==> config.mk <==
export PLATFORM = asap7
export DESIGN_NAME = expr_pipe_eval
export DESIGN_NICKNAME = d
export VERILOG_FILES = /design/src/rtl/expr_pipe_eval_pkg.sv /design/src/rtl/expr_pipe_eval_lane.sv /design/src/rtl/expr_pipe_eval.sv
export SDC_FILE = /design/constraint.sdc
export NUM_CORES = 1
export LEC_CHECK = 0
export BUFFER_PORTS_ARGS = -buffer_cell BUFx2_ASAP7_75t_R
export CORE_MARGIN = 1.5
export CORE_UTILIZATION = 58
export CORNER = TC
export CTS_CLUSTER_DIAMETER = 15
export DETAILED_ROUTE_END_ITERATION = 16
export PLACE_DENSITY_LB_ADDON = 0.2
export SYNTH_ARGS = -nofsm -noshare
export SYNTH_HDL_FRONTEND = slang
export SYNTH_SLANG_ARGS = --single-unit
==> constraint.sdc <==
# times in ps, capacitances in fF
create_clock -name clk -period 900 [get_ports clk]
set_clock_uncertainty 10 [all_clocks]
set_input_delay 180 -clock clk [delete_from_list [all_inputs] [get_ports clk]]
set_output_delay 180 -clock clk [all_outputs]
set_load 5 [all_outputs]
==> src/rtl/expr_pipe_eval_pkg.sv <==
// Shared types for the lane-parallel expression pipeline.
// Holds the operation encoding and the result-width helper.
package expr_pipe_eval_pkg;

    typedef enum logic [2:0] {
        OP_ADD   = 3'd0,
        OP_SUB   = 3'd1,
        OP_XNOR  = 3'd2,
        OP_EQ    = 3'd3,
        OP_LE    = 3'd4,
        OP_SHR   = 3'd5,
        OP_MUL   = 3'd6,
        OP_RXNOR = 3'd7
    } op_e;

    localparam int OP_W = 3;

    function automatic int res_w(input int w);
        return 2 * w;
    endfunction

endpackage

==> src/rtl/expr_pipe_eval_lane.sv <==
// One combinational operand lane: extends A/B to 2*W and applies op.
// Signedness is fixed per instance.
module expr_lane
    import expr_pipe_eval_pkg::*;
#(
    parameter int W      = 6,
    parameter bit SIGNED = 1'b0
) (
    input  op_e              op,
    input  logic [W-1:0]     a,
    input  logic [W-1:0]     b,
    output logic [2*W-1:0]   y
);

    localparam int RW = 2 * W;
    localparam int SW = $clog2(RW);

    logic [RW-1:0] ax;
    logic [RW-1:0] bx;
    logic [SW-1:0] shamt;
    logic          le;

    assign ax    = SIGNED ? {{W{a[W-1]}}, a} : {{W{1'b0}}, a};
    assign bx    = SIGNED ? {{W{b[W-1]}}, b} : {{W{1'b0}}, b};
    assign shamt = bx[SW-1:0];
    assign le    = SIGNED ? ($signed(ax) <= $signed(bx)) : (ax <= bx);

    always_comb begin
        y = '0;
        unique case (op)
            OP_ADD:   y = ax + bx;
            OP_SUB:   y = ax - bx;
            OP_XNOR:  y = ~(ax ^ bx);
            OP_EQ:    y = {{(RW-1){1'b0}}, ax == bx};
            OP_LE:    y = {{(RW-1){1'b0}}, le};
            OP_SHR:   y = SIGNED ? RW'($signed(ax) >>> shamt) : (ax >> shamt);
            OP_MUL:   y = ax * bx;
            OP_RXNOR: y = {{(RW-1){1'b0}}, ~^{a, b}};
            default:  y = '0;
        endcase
    end

endmodule

==> src/rtl/expr_pipe_eval.sv <==
// Lane-parallel expression evaluator with a stall-all valid/ready pipe.
// Results form in stage 1 and shift through STAGES-1 delay registers.
module expr_pipe_eval
    import expr_pipe_eval_pkg::*;
#(
    parameter int               LANES       = 6,
    parameter int               W           = 6,
    parameter logic [LANES-1:0] SIGNED_MASK = 6'b111000,
    parameter int               STAGES      = 2
) (
    input  logic                      clk,
    input  logic                      rst_n,
    input  logic                      in_valid,
    output logic                      in_ready,
    input  logic [2:0]                op,
    input  logic [LANES*W-1:0]        a,
    input  logic [LANES*W-1:0]        b,
    output logic                      out_valid,
    input  logic                      out_ready,
    output logic [LANES*2*W-1:0]      y,
    output logic [15:0]               txn_count
);

    localparam int RW = res_w(W);
    localparam int YW = LANES * RW;

    logic [YW-1:0]                 res;
    logic [STAGES-1:0]             valid_q;
    logic [STAGES-1:0][YW-1:0]     data_q;
    logic [15:0]                   txn_q;

    for (genvar i = 0; i < LANES; i++) begin : g_lane
        expr_lane #(
            .W      (W),
            .SIGNED (SIGNED_MASK[i])
        ) u_lane (
            .op (op_e'(op)),
            .a  (a[(LANES-1-i)*W +: W]),
            .b  (b[(LANES-1-i)*W +: W]),
            .y  (res[(LANES-1-i)*RW +: RW])
        );
    end

    assign out_valid = valid_q[STAGES-1];
    assign y         = data_q[STAGES-1];
    assign in_ready  = out_ready || !out_valid;
    assign txn_count = txn_q;

    // One global enable: a stalled output freezes every stage.
    always_ff @(posedge clk or negedge rst_n) begin
        if (!rst_n) begin
            valid_q <= '0;
            data_q  <= '0;
            txn_q   <= '0;
        end else begin
            if (in_ready) begin
                valid_q[0] <= in_valid;
                if (in_valid) begin
                    data_q[0] <= res;
                end
                for (int s = 1; s < STAGES; s++) begin
                    valid_q[s] <= valid_q[s-1];
                    data_q[s]  <= data_q[s-1];
                end
            end
            if (out_valid && out_ready) begin
                txn_q <= txn_q + 16'd1;
            end
        end
    end

endmodule

==> asap7_excerpts/config.mk <==
# Some lines of asap7/config.mk
# The design's config.mk overrides what is set with ?=.
export DONT_USE_CELLS          = *x1p*_ASAP7* *xp*_ASAP7*
export DONT_USE_CELLS          += SDF* ICG*
export IO_PLACER_H             ?= M4
export IO_PLACER_V             ?= M5
export MIN_ROUTING_LAYER       ?= M2
export MIN_CLK_ROUTING_LAYER   ?= M4
export MAX_ROUTING_LAYER       ?= M7
==> asap7_excerpts/tech.lef <==
# Some lines of asap7/lef/asap7_tech_1x_201209.lef
LAYER M2
  TYPE ROUTING ;
  DIRECTION HORIZONTAL ;
  WIDTH 0.018 ;
  PITCH 0.045 0.036 ;
END M2
LAYER M3
  TYPE ROUTING ;
  DIRECTION VERTICAL ;
  PITCH 0.036 ;
  WIDTH 0.018 ;
END M3
LAYER M4
  TYPE ROUTING ;
  DIRECTION HORIZONTAL ;
  PITCH 0.048 ;
  WIDTH 0.024 ;
END M4
LAYER M5
  TYPE ROUTING ;
  DIRECTION VERTICAL ;
  PITCH 0.048 ;
  WIDTH 0.024 ;
END M5
LAYER M6
  TYPE ROUTING ;
  DIRECTION HORIZONTAL ;
  PITCH 0.064 ;
  WIDTH 0.032 ;
END M6
LAYER M7
  TYPE ROUTING ;
  DIRECTION VERTICAL ;
  PITCH 0.064 ;
  WIDTH 0.032 ;
  TYPE ROUTING ;
  DIRECTION VERTICAL ;
END M7
# Some lines of asap7/lef/asap7sc7p5t_28_R_1x_220121a.lef
SITE asap7sc7p5t
  CLASS CORE ;
  SIZE 0.054 BY 0.270 ;
END asap7sc7p5t
==> asap7_excerpts/setRC.tcl <==
# Some lines of asap7/setRC.tcl
# Resistance in kohm and capacitance in fF, per um of wire. Final timing uses extracted values instead.
set_layer_rc -layer M2 -resistance 4.62311E-02 -capacitance 1.84542E-01
set_layer_rc -layer M3 -resistance 3.63251E-02 -capacitance 1.53955E-01
set_layer_rc -layer M4 -resistance 2.03083E-02 -capacitance 1.89434E-01
set_layer_rc -layer M5 -resistance 1.93005E-02 -capacitance 1.71593E-01
set_layer_rc -layer M6 -resistance 1.18619E-02 -capacitance 1.76146E-01
set_layer_rc -layer M7 -resistance 1.25311E-02 -capacitance 1.47030E-01
set_wire_rc -signal -resistance 3.23151E-02 -capacitance 1.73323E-01
set_wire_rc -clock -resistance 5.13971E-02 -capacitance 1.44549E-01
==> asap7_excerpts/cells.lib <==
/* Parts of the Liberty data used for synthesis and timing (excerpt, values as in the source). It
   holds, for a selection of cell families, the type with the most instances after synthesis of the
   first run. It also covers part of the worst setup path after synthesis of the first run. Some of
   that path's arcs have their delay table, with only the index points near the path's slews and
   loads. Where several tables fit an arc's edges, the slowest sets its delay; tables that set no
   delay on this path are left out. All files have the units and conditions of the first. Other
   cells, attributes and tables are omitted. */
/* asap7/lib/NLDM/asap7sc7p5t_INVBUF_RVT_TT_nldm_220122.lib.gz */
library (asap7sc7p5t_INVBUF_RVT_TT_nldm_211120) {
  delay_model : table_lookup;
  capacitive_load_unit (1,ff);
  leakage_power_unit : "1pW";
  time_unit : "1ps";
  voltage_unit : "1V";
  nom_temperature : 25;
  nom_voltage : 0.7;
  operating_conditions (PVT_0P7V_25C) {
    process : 1;
    temperature : 25;
    voltage : 0.7;
  }
  lu_table_template (delay_template_7x7_x1) {
    variable_1 : input_net_transition;
    variable_2 : total_output_net_capacitance;
  }
  cell (BUFx2_ASAP7_75t_R) {
    area : 0.0729;
    leakage_power () {
      value : 136.426;
    }
    pin (Y) {
      direction : output;
      function : "A";
      max_capacitance : 92.16;
      timing () {
        related_pin : "A";
        timing_sense : positive_unate;
        timing_type : combinational;
        cell_rise (delay_template_7x7_x1) {
          index_1 ("5, 10, 20, 40");
          index_2 ("1.44, 2.88, 5.76, 11.52");
          values ( \
            "17.1391, 20.4947, 26.5415, 38.1179", \
            "18.9382, 22.2233, 28.3809, 39.8884", \
            "22.2077, 25.515, 31.5351, 43.0399", \
            "27.6291, 31.04, 37.1229, 48.6769" \
          );
        }
      }
    }
    pin (A) {
      direction : input;
      capacitance : 0.534279;
    }
  }
  cell (INVx1_ASAP7_75t_R) {
    area : 0.04374;
    leakage_power () {
      value : 51.1588;
    }
    pin (Y) {
      direction : output;
      function : "!A";
      max_capacitance : 46.08;
    }
    pin (A) {
      direction : input;
      capacitance : 0.619928;
    }
  }
}
/* asap7/lib/NLDM/asap7sc7p5t_OA_RVT_TT_nldm_211120.lib.gz */
library (asap7sc7p5t_OA_RVT_TT_nldm_211120) {
  lu_table_template (delay_template_7x7_x1) {
    variable_1 : input_net_transition;
    variable_2 : total_output_net_capacitance;
  }
  cell (OA211x2_ASAP7_75t_R) {
    area : 0.11664;
    pin (Y) {
      direction : output;
      function : "(A1 * B * C) + (A2 * B * C)";
      max_capacitance : 92.16;
      timing () {
        related_pin : "B";
        timing_sense : positive_unate;
        timing_type : combinational;
        when : "(A1 * A2 * C)";
        cell_fall (delay_template_7x7_x1) {
          index_1 ("10, 20, 40");
          index_2 ("1.44, 2.88, 5.76");
          values ( \
            "36.8354, 40.8781, 47.2683", \
            "40.1358, 44.159, 50.5925", \
            "47.7278, 51.6978, 58.1822" \
          );
        }
      }
    }
    pin (A1) {
      direction : input;
      capacitance : 0.488092;
    }
    pin (A2) {
      direction : input;
      capacitance : 0.516908;
    }
    pin (B) {
      direction : input;
      capacitance : 0.393812;
    }
    pin (C) {
      direction : input;
      capacitance : 0.404454;
    }
  }
}
/* asap7/lib/NLDM/asap7sc7p5t_SIMPLE_RVT_TT_nldm_211120.lib.gz */
library (asap7sc7p5t_SIMPLE_RVT_TT_nldm_211120) {
  lu_table_template (delay_template_7x7_x1) {
    variable_1 : input_net_transition;
    variable_2 : total_output_net_capacitance;
  }
  cell (AND2x2_ASAP7_75t_R) {
    area : 0.08748;
    pin (Y) {
      direction : output;
      function : "(A * B)";
      max_capacitance : 92.16;
      timing () {
        related_pin : "B";
        timing_sense : positive_unate;
        timing_type : combinational;
        cell_rise (delay_template_7x7_x1) {
          index_1 ("10, 20, 40");
          index_2 ("1.44, 2.88");
          values ( \
            "21.042, 24.6474", \
            "24.0901, 27.6689", \
            "29.1856, 32.8519" \
          );
        }
      }
    }
    pin (A) {
      direction : input;
      capacitance : 0.483326;
    }
    pin (B) {
      direction : input;
      capacitance : 0.526322;
    }
  }
  cell (FAx1_ASAP7_75t_R) {
    area : 0.20412;
    pin (CON) {
      direction : output;
      function : "(!A * !B) + (!A * !CI) + (!B * !CI)";
      max_capacitance : 46.08;
      timing () {
        related_pin : "B";
        timing_sense : negative_unate;
        timing_type : combinational;
        when : "(A * !CI)";
        cell_fall (delay_template_7x7_x1) {
          index_1 ("10, 20, 40");
          index_2 ("0.72, 1.44, 2.88");
          values ( \
            "17.213, 21.5257, 29.8683", \
            "20.4718, 24.7767, 33.1976", \
            "26.1427, 31.0518, 39.6323" \
          );
        }
      }
    }
    pin (SN) {
      direction : output;
      function : "(A * B * !CI) + (A * !B * CI) + (!A * B * CI) + (!A * !B * !CI)";
      max_capacitance : 46.08;
    }
    pin (A) {
      direction : input;
      capacitance : 1.82696;
    }
    pin (B) {
      direction : input;
      capacitance : 1.99671;
    }
    pin (CI) {
      direction : input;
      capacitance : 1.49446;
    }
  }
  cell (NAND2x1_ASAP7_75t_R) {
    area : 0.08748;
    leakage_power () {
      value : 91.2355;
    }
    pin (Y) {
      direction : output;
      function : "(!A) + (!B)";
      max_capacitance : 46.08;
    }
    pin (A) {
      direction : input;
      capacitance : 0.990183;
    }
    pin (B) {
      direction : input;
      capacitance : 0.990331;
    }
  }
  cell (OR3x1_ASAP7_75t_R) {
    area : 0.08748;
    pin (Y) {
      direction : output;
      function : "(A) + (B) + (C)";
      max_capacitance : 46.08;
      timing () {
        related_pin : "C";
        timing_sense : positive_unate;
        timing_type : combinational;
        cell_fall (delay_template_7x7_x1) {
          index_1 ("5, 10");
          index_2 ("0.72, 1.44");
          values ( \
            "27.9606, 31.5357", \
            "29.074, 32.6708" \
          );
        }
      }
    }
    pin (A) {
      direction : input;
      capacitance : 0.591509;
    }
    pin (B) {
      direction : input;
      capacitance : 0.553062;
    }
    pin (C) {
      direction : input;
      capacitance : 0.553348;
    }
  }
  cell (XNOR2x2_ASAP7_75t_R) {
    area : 0.16038;
    leakage_power () {
      value : 236.537;
    }
    pin (Y) {
      direction : output;
      function : "(A * B) + (!A * !B)";
      max_capacitance : 92.16;
    }
    pin (A) {
      direction : input;
      capacitance : 0.972655;
    }
    pin (B) {
      direction : input;
      capacitance : 0.940348;
    }
  }
}
# Use of the excerpt's cells after synthesis of the first run
[synth_cells_by_type]
columns = ["lib_cell", "n", "area_um2"]
rows = [
  ["INVx1", 351, 15.353],
  ["BUFx2", 209, 15.236],
  ["NAND2x1", 193, 16.884],
  ["XNOR2x2", 188, 30.151],
  ["AND2x2", 182, 15.921],
  ["FAx1", 173, 35.313],
  ["OR3x1", 49, 4.287],
  ["OA211x2", 36, 4.199],
  ["other types (30)", 801, 134.690],
  ["total", 2182, 272.034],
]

# Worst setup path after synthesis of the first run, arc by arc
# No wires, ideal clock.
[synth_path_start]
path_kind = "input-to-reg"
input_arrival_ps = 180.0
[synth_arcs]
columns = ["lib_cell", "pins", "edges", "in_slew_ps", "fanout", "load_fF", "arc_delay_ps", "out_arrival_ps"]
rows = [
  ["BUFx2", "A -> Y", "rise -> rise", 0.0, 6, 4.50, 22.1, 202.1],
  ["BUFx2", "A -> Y", "rise -> rise", 23.6, 10, 6.93, 34.9, 237.0],
  ["AND2x2", "B -> Y", "rise -> rise", 34.1, 1, 1.82, 28.6, 265.6],
  ["FAx1", "A -> SN", "rise -> fall", 14.1, 1, 0.62, 38.6, 304.2],
  ["INVx1", "A -> Y", "fall -> rise", 24.1, 1, 1.49, 16.6, 320.8],
  ["FAx1", "CI -> SN", "rise -> fall", 19.4, 1, 0.62, 38.8, 359.6],
  ["INVx1", "A -> Y", "fall -> rise", 24.2, 1, 2.00, 18.8, 378.4],
  ["FAx1", "B -> CON", "rise -> fall", 23.3, 3, 2.03, 29.2, 407.7],
  ["FAx1", "CON -> SN", "fall -> rise", 44.1, 1, 1.49, 28.6, 436.3],
  ["FAx1", "CI -> SN", "rise -> rise", 56.5, 5, 4.19, 112.0, 548.2],
  ["AND3x1", "B -> Y", "rise -> rise", 122.6, 1, 1.49, 44.6, 592.8],
  ["FAx1", "CI -> CON", "rise -> fall", 21.5, 2, 1.54, 24.3, 617.1],
  ["AO21x1", "B -> Y", "fall -> fall", 40.2, 1, 0.57, 28.3, 645.4],
  ["OA21x2", "B -> Y", "fall -> fall", 9.6, 2, 1.57, 18.8, 664.2],
  ["MAJx2", "A -> Y", "fall -> fall", 11.8, 1, 0.55, 25.7, 689.9],
  ["OR3x1", "C -> Y", "fall -> fall", 9.3, 1, 0.39, 27.3, 717.2],
  ["OA211x2", "B -> Y", "fall -> fall", 10.0, 1, 0.56, 34.4, 751.6],
]
[synth_path_end]
t_arrival_ps = 751.6
t_required_ps = 881.5
slack_ps = 129.9

==> results.yml, run 1 <==
clocking:
  cts_root_buffer: "BUFx8"
  cts_inserted_buffers: 17
  clock_latency_ps: 82
  tritoncts: "done"
  h-tree-depth: 4
  numClockSinks: 162
  hold_buffers: 0
  cts_buffer_depth: 2
  clk_pin_slew_ps: 14
  cts_setup_buffers: 0
  cts-resized-gates: 0
worst_setup_path:
  cpLargestDelayFamily: "adder cells"
  crit_type: "input pin to flop"
  worst_path_most_repeated_cell: "FAx1"
  critPathCaptureType: "flop"
  worst_path_largest_cell_delay_ps: 77
  crit_slowest_cell: "FAx1"
  cp-start-kind: "input pin"
  cp_cell_sequence: "BUFx2 -> NAND2x1 -> FAx1 -> XOR2x2 -> FAx1 -> FAx1 -> INVx1 -> MAJx2 -> MAJx2 -> INVx1 -> FAx1 -> INVx1 -> FAx1 -> FAx1 -> XNOR2x2 -> OA21x2 -> AOI21x1"
  critical_path_peak_fanout: 20
  crit_buf_inv: 4
  required_ps: 939
  cp-startpoint: "b[31]"
  cp.arrival_ps: 769
  r2r_start: "valid_q[1]"
timing:
  fin_setup_tns_ps: 0
  tightest_slew_ps: 274
  relSlewSlack_pct: 14.4
  finalHoldViolCount: 0
  grt_setup_unrepaired: "false"
  max_freq_mhz: 1370
  setup_slack_ps: 170
  slew_violations: 0
  period_needed_ps: 730
  setup_viol: 0
  fin_crit_sh_pct: 81.1
floorplan:
  fp.dieH_um: 24.7
  dieArea_um2: 608
  ios: 169
  core_um2: 461
  rows: 79
  initial_core_util_pct: 59.0
  die_w_um: 24.7
global_routing:
  grt_pass1_vias: 17400
  grt_pass1_wl_um: 9320
  grt_max_degree: 104
  grt_use_total_pct: 11.6
  gr-total-overflow: 0
place:
  gp_congestion: 0.597
  placed_cells: 2467
  portBuffers: 168
  dp_slack_ps: 95.8
  dp_hpwl_um: 4500
synthesis:
  ys_ff_latch: 162
  yosysSeqAreaShare_pct: 22.6
  yosysTopAreaCellShare_pct: 22.6
  synth_area_leaders: "DFFASRHQNx1 23%, FAx1 13%, XNOR2x2 11%"
  synth.avg_cell_area_um2: 0.125
  syn_area_um2: 272
  postSynthCellCount: 2182
  synthDistinctLibCells: 38
  synth_top_area_cell: "DFFASRHQNx1"
  yosysWarningCount: 1
power:
  p_leak_nw: 192
  peakVddDrop_uv: 3080
  p_per_area_nw_per_um2: 4370
routing:
  routedWlPerCell_um: 2.32
  drc: 0
  vias: 18700
  dr.pass1.iters: 4
  final_antenna_net_count: 0
  drtIter0Drc: 503
  routed_wl_um: 5810
  post_drt_via_cell_ratio: 7.49
final_layout:
  diodes: 0
  areaGrowthSynthToFinish_pct: 6.53
  layout-drive-gt1-share_pct: 39.9
  stdcell_count: 2499
  nets: 2580
hold_path:
  min_path_type: "flop to flop"
  hold_start: "valid_q[0]"
outcome:
  outcome: "finished, final reports clean"
job:
  max_cap_viol_count: 0
==> final timing paths <==
kind,to,slack (ps),cells past startpoint
setup reg to reg,data_q[6],390,8
max in group asynchronous,data_q[70],556,2
hold reg to reg,valid_q[1],44,1
hold / removal,valid_q[1],44,1
setup / recovery,data_q[70],170,17
min in group asynchronous,txn_count[15],114,1
==> through the flow <==
step           cell area (um2)  total power, mW  utilization [%]  hold WS, ps
2_1_floorplan              279            0.948                -         44.8
3_3_place_gp               281             1.01             61.1         47.2
3_5_place_dp               281             1.02             61.1         47.1
4_1_cts                    290             1.27             62.9         43.5
5_1_grt                    290             1.31             62.9         44.5
6_report                   290             1.27             62.9         43.9
==> cell usage in the layout (no fill, tap or decap), types with 31 or more instances in the layout <==
| master | instances |
|---|---|
| DFFASRHQNx1 | 162 |
| TIEHIx1 | 162 |
| AND3x1 | 34 |
| INVx1 | 350 |
| AO21x1 | 73 |
| XOR2x2 | 45 |
| NOR2x1 | 41 |
| FAx1 | 173 |
| OR2x2 | 38 |
| AND2x2 | 182 |
| XNOR2x2 | 188 |
| BUFx2 | 167 |
| OA211x2 | 36 |
| NAND2x1 | 193 |
| AOI21x1 | 31 |
| MAJx2 | 64 |
| OA21x2 | 146 |
| OR3x1 | 49 |
==> routing by layer <==
| metal | vias to the layer above | GRT usage, % | wire length, um |
|---|---|---|---|
| M6 | 0 | 0 | 0 |
| M5 | 2 | 2.42 | 147 |
| M1 | 6631 | - | - |
| M2 | 10700 | 28.0 | 2090 |
| M4 | 148 | 2.41 | 632 |
| M7 | - | 0 | 0 |
| M3 | 1240 | 23.9 | 2940 |
==> area by class of cell <==
cell class              instances  area [um2]
clock inverters                14        2.87
fillers                      2492         171
flip-flops and latches        162        61.4
multi-input cells            1459         180
inverters                     351        15.4
repair buffers                175        13.0
well taps                     158        4.61
tie cells                     162        7.09
clock buffers                  18        5.48
==> synth_stat cells <==
cell type      n
AND3x1        34
AO211x2        1
NOR2x1        41
OR4x1         12
AND2x2       182
AOI22x1       25
OA22x2         7
FAx1         173
AO222x2       12
OA31x2         4
AO21x1        73
AO33x2         1
TIEHIx1        1
AND4x1        12
AO221x1       29
AND5x1         2
XOR2x2        45
OAI21x1       29
NAND2x1      193
OR2x2         38
OA211x2       36
AO22x1         2
OR5x1          3
XNOR2x2      188
OA21x2       146
AOI211x1       5
DFFASRHQNx1  162
INVx1        351
AO32x1        13
AOI21x1       31
MAJx2         64
XNOR2x1        1
AOI221x1       1
OAI22x1        2
NAND3x1        2
OR3x1         49
BUFx2        209
OA222x2        3
==> kinds of logic after synthesis <==
logic type / count (synthesis) / share of synthesized area (%)
other: 1 / 0.0161
buffers and inverters: 560 / 11.2
AO/OA/AOI/OAI: 420 / 17.8
XOR/XNOR: 234 / 13.8
adder cells (fa/ha/maj): 237 / 16.1
flip-flops: 162 / 22.6
AND/OR/NAND/NOR: 568 / 18.5
==> sequential cells by signal (all words and copies together), names as in the netlist <==
register,count
valid_q,2
txn_count,16
y,72
data_q,72
==> power by group <==
group	switching, mW	total [mW]	internal, mW
registers	0.0348	0.302	0.267
clock network	0.110	0.250	0.141
logic	0.374	0.713	0.339
Power figures use the tool's default switching activity.
==> inputs of run 2 (changes only) <==
CORE_UTILIZATION = 56   (was 58)
clock period = 610 ps   (was 900 ps; I/O delays follow)
==> run 2 against run 1 <==
Compared with the run above:
- first-iteration DRC count decreased by 12%
- critical path depth unchanged
- final cell count increased by 12%
- power up 58%
- clock power grew 45%
- sequential share of layout area decreased by 2.0 points
- count of clock-buffer cells in the layout up 5
- sequential power is 48% higher
- flip-flop and latch count stayed put
- largest power group unchanged
==> results.yml, run 2 (synthesis results as in run 1) <==
outcome:
  outcome: "finished, final reports clean"
floorplan:
  fp.dieH_um: 25.0
  rows: 81
  ios: 169
  core_um2: 481
  initial_core_util_pct: 56.6
  dieArea_um2: 627
  die_w_um: 25.0
worst_setup_path:
  crit_slowest_cell: "FAx1"
  cp_cell_sequence: "BUFx2 -> BUFx3 -> NAND2x2 -> FAx1 -> FAx1 -> INVx1 -> FAx1 -> MAJx2 -> MAJx2 -> INVx2 -> FAx1 -> INVx1 -> FAx1 -> FAx1 -> XNOR2x2 -> OA21x2 -> AOI21x1"
  crit_type: "input pin to flop"
  cp-start-kind: "input pin"
  required_ps: 650
  critPathCaptureType: "flop"
  worst_path_largest_cell_delay_ps: 59
  cp.arrival_ps: 640
  critical_path_peak_fanout: 6
  worst_path_most_repeated_cell: "FAx1"
routing:
  drtIter0Drc: 441
  routedWlPerCell_um: 2.19
  routed_wl_um: 6160
  final_antenna_net_count: 0
  vias: 20200
  drc: 0
  post_drt_via_cell_ratio: 7.21
  dr.pass1.iters: 6
power:
  p_per_area_nw_per_um2: 6240
  peakVddDrop_uv: 4320
  power.switching_mw: 0.777
  p_leak_nw: 234
  pwr-share-clk_pct: 18.2
  power.internal_mw: 1.22
  p_sw_share_pct: 39.0
  combPwrFrac_pct: 59.4
  p_seq_share_pct: 22.4
global_routing:
  grt_use_total_pct: 11.9
  grt_use_m2_pct: 27.9
  use_m3_pct: 25.4
  grt_pass1_vias: 18800
  grt_max_degree: 90
  grt_pass1_wl_um: 9650
  gr-total-overflow: 0
  globalRoutem4Util_pct: 2.20
  grt.busiest_layer: "M2"
final_layout:
  multi_input_area_um2: 183
  layout-drive-gt1-share_pct: 48.1
  nFillCells: 2586
  layout_common_cells: "336 x INVx1, 305 x BUFx3, 188 x XNOR2x2, 175 x NAND2x1, 173 x FAx1"
  areaGrowthSynthToFinish_pct: 17.6
  final_common_cell: "INVx1"
  nets: 2884
  diodes: 0
  seqCellArea_um2: 61.4
place:
  dp_slack_ps: -71.0
  gp_congestion: 0.621
  portBuffers: 168
  dp_hpwl_um: 5010
timing:
  setup_viol: 0
  tightest_slew_ps: 277
  max_freq_mhz: 1670
  fin_crit_sh_pct: 98.4
  setup_slack_ps: 9.91
  relSlewSlack_pct: 13.3
  slew_violations: 0
  period_needed_ps: 600
  finalHoldViolCount: 0
  fin_setup_tns_ps: 0
clocking:
  clock_latency_ps: 84
  cts_root_buffer: "BUFx8"
  clk_pin_slew_ps: 14
  cts_inserted_buffers: 17
  h-tree-depth: 4
  numClockSinks: 162
  tritoncts: "done"
  cts_buffer_depth: 2
job:
  max_cap_viol_count: 0
hold_path:
  min_path_type: "flop to flop"
-- run 2: cell count changes in the layout (fill, tap and decap cells not counted), sizes merged --
cell	before	now
CKINVDC	6	1
BUF	193	502
-- run 2: repair_timing --
item / 4_1_cts / 5_1_grt
hold buffers: 0 / 0
setup buffers: 0 / 15
setup endpoints to repair: 0 / 3
resized for setup: 0 / 31
-- run 2: path summary, 6_finish.rpt --
| kind | start | cells after the start | end | slack (ps) |
|---|---|---|---|---|
| min | data_q[60] | 1 | data_q[60] | 46 |
| max | a[33] | 17 | data_q[70] | 10 |
| max reg2reg | valid_q[1] | 7 | data_q[6] | 196 |
| max in group asynchronous | rst_n | 2 | data_q[4] | 351 |
| min reg2reg | data_q[60] | 1 | data_q[60] | 46 |
| min in group asynchronous | rst_n | 1 | y[44] | 49 |
-- run 2: layer usage --
metal  wire, um  part of all wire (%)
M2         2130                    35
M6            2                 0.032
M3         3190                    52
M4          685                    11
M5          148                   2.4
M7            0                     0
-- run 2: area by class of cell --
class	count	share of cell area (%)
clock buffers	23	1.94
clock inverters	9	0.328
inverters	351	4.95
multi-input cells	1459	57.1
flip-flops and latches	162	19.2
well taps	162	1.48
tie cells	162	2.22
repair buffers	479	12.8
-- run 2: through the flow --
step | std cells | hold WS (ps) | utilization, % | cell area (um2) | power, mW
2_1_floorplan | 2343 | 44.8 | - | 287 | 1.42
3_3_place_gp | 2763 | 46.9 | 64.6 | 311 | 1.62
3_5_place_dp | 2763 | 47.5 | 64.6 | 311 | 1.63
4_1_cts | 2795 | 47.1 | 66.1 | 318 | 2.00
5_1_grt | 2807 | 48.3 | 66.5 | 320 | 2.07
6_report | 2807 | 46.2 | 66.5 | 320 | 2.00
-- run 2: worst max-delay path: cells and delay by family --
| kind | cells | cell delay [ps] |
|---|---|---|
| fa+ha+maj | 8 | 321 |
| buf+inv | 5 | 100 |
| xor+xnor | 1 | 42 |
| compound gates | 2 | 37 |
| simple gates | 1 | 15 |
-- run 2: power by group through the flow --
stage | Sequential (mW) | Clock, mW | Combinational, mW
5_1_grt | 0.451 | 0.377 | 1.24
3_3_place_gp | 0.452 | 0 | 1.17
6_report | 0.447 | 0.363 | 1.19
3_5_place_dp | 0.453 | 0 | 1.18
4_1_cts | 0.447 | 0.367 | 1.18
2_1_floorplan | 0.445 | 0 | 0.973
==> inputs of run 3 (changes only) <==
PLACE_DENSITY = 0.8   (was unset)
PLACE_DENSITY_LB_ADDON = unset   (was 0.2)
==> run 3 against run 2 <==
Compared with the run above:
- final cell count decreased by 0.75%
- clock power increased by 1%
- sequential power about the same
- count of clock-buffer cells in the layout decreased by 2
- core utilization decreased by 0.29 points
- first-iteration DRC count increased by 11%
- register-to-register slack improved by 13 ps
- worst setup slack got worse by 4.9 ps
- power increased by 0.12%
- highest routed layer is now M5
==> results.yml, run 3 (synthesis results as in run 1) <==
power:
  peakVddDrop_uv: 5440
  p_leak_nw: 231
  p_per_area_nw_per_um2: 6270
  p_total_mw: 2.00
global_routing:
  grt_use_total_pct: 11.8
  grt_pass1_vias: 19100
  grt_max_degree: 104
  grt_pass1_wl_um: 9650
  gr-total-overflow: 0
hold_path:
  min_path_type: "flop to flop"
timing:
  max_freq_mhz: 1650
  setup_viol: 0
  period_needed_ps: 605
  slew_violations: 0
  relSlewSlack_pct: 15.6
  fin_hold_ws_ps: 48.3
  setup_slack_ps: 4.99
  finalHoldViolCount: 0
  fin_crit_sh_pct: 99.2
  grt_setup_unrepaired: "true"
  tightest_slew_ps: 270
floorplan:
  core_um2: 481
  die_w_um: 25.0
  initial_core_util_pct: 56.6
  rows: 81
  fp.dieH_um: 25.0
  ios: 169
  dieArea_um2: 627
routing:
  routed_wl_um: 6100
  dr.pass1.iters: 4
  vias: 20200
  drtIter0Drc: 490
  drc: 0
  routedWlPerCell_um: 2.19
  post_drt_via_cell_ratio: 7.24
  final_antenna_net_count: 0
final_layout:
  layout-drive-gt1-share_pct: 47.7
  final_common_cell: "INVx1"
  diodes: 0
  areaGrowthSynthToFinish_pct: 17.1
  layout_common_cells: "336 x INVx1, 272 x BUFx3, 188 x XNOR2x2, 174 x NAND2x1, 173 x FAx1"
  nets: 2863
job:
  max_cap_viol_count: 0
worst_setup_path:
  cp.arrival_ps: 649
  critPathCaptureType: "flop"
  critical_path_peak_fanout: 7
  required_ps: 654
  cp-start-kind: "input pin"
  crit_type: "input pin to flop"
clocking:
  cts_inserted_buffers: 17
  clock_latency_ps: 81
  numClockSinks: 162
  cts_buffer_depth: 2
  tritoncts: "done"
  h-tree-depth: 4
  cts_root_buffer: "BUFx8"
  clk_pin_slew_ps: 14
place:
  dp_slack_ps: -81.6
  dp_hpwl_um: 4940
  gp_congestion: 0.623
  portBuffers: 168
outcome:
  outcome: "finished, final reports clean"
run 3: changes by cell type in the layout (fill, tap and decap cells not counted), sizes merged:
cell / delta
CKINVDC: +2
BUF: -23
run 3: worst paths after layout:
kind / from / endpoint / slack (ps) / depth (start not counted)
max: a[21] / data_q[46] / 5 / 17
min in group asynchronous: rst_n / txn_count[15] / 50 / 1
max reg2reg: valid_q[1] / txn_count[14] / 209 / 6
max in group asynchronous: rst_n / y[10] / 372 / 2
min reg2reg: data_q[7] / data_q[7] / 48 / 1
min: data_q[7] / data_q[7] / 48 / 1
run 3: power by group:
part	internal (mW)	total [mW]	leakage, nW	switching (mW)
logic	0.599	1.18	191	0.583
clock network	0.219	0.368	10.8	0.149
registers	0.394	0.447	29.3	0.0527
run 3: metrics by stage:
stage	TNS, ps	cells	instance area (um2)	utilization (%)
detailed placement	-1195	2749	310	64.5
floorplan	-517	2343	287	-
CTS	0	2781	318	66.1
global placement	-835	2749	310	64.5
global route	-4.24	2786	318	66.3
finish	0	2786	318	66.3
run 3: layout make-up:
class / instances / area, um2
multi-input cells: 1459 / 183
fillers: 2379 / 162
flip-flops and latches: 162 / 61.4
repair buffers: 458 / 38.9
inverters: 351 / 15.8
tie cells: 162 / 7.09
clock buffers: 21 / 6.04
well taps: 162 / 4.72
clock inverters: 11 / 1.76
run 3: repair_timing:
action,CTS,global route
setup buffers,0,6
gates resized for setup,0,11
hold buffers,0,0
setup endpoints to repair,0,4
run 3: critical path, stage by stage:
cell and delay [ps]:
BUFx2 21, BUFx6f 23, NAND2x2 12, FAx1 62, FAx1 56, INVx1 23, FAx1 66, MAJx2 40
MAJx2 29, INVx2 10, FAx1 16, INVx1 19, FAx1 31, FAx1 34, XNOR2x2 43, OA21x2 25
AOI21x1 12
run 3: routing by layer:
metal	track usage (%)	vias to the layer above	routed length, um
M3	25.9	1403	3240
M7	0	-	0
M2	26.2	11400	1950
M6	0	0	0
M5	2.62	0	175
M4	2.79	159	734
M1	-	7199	-
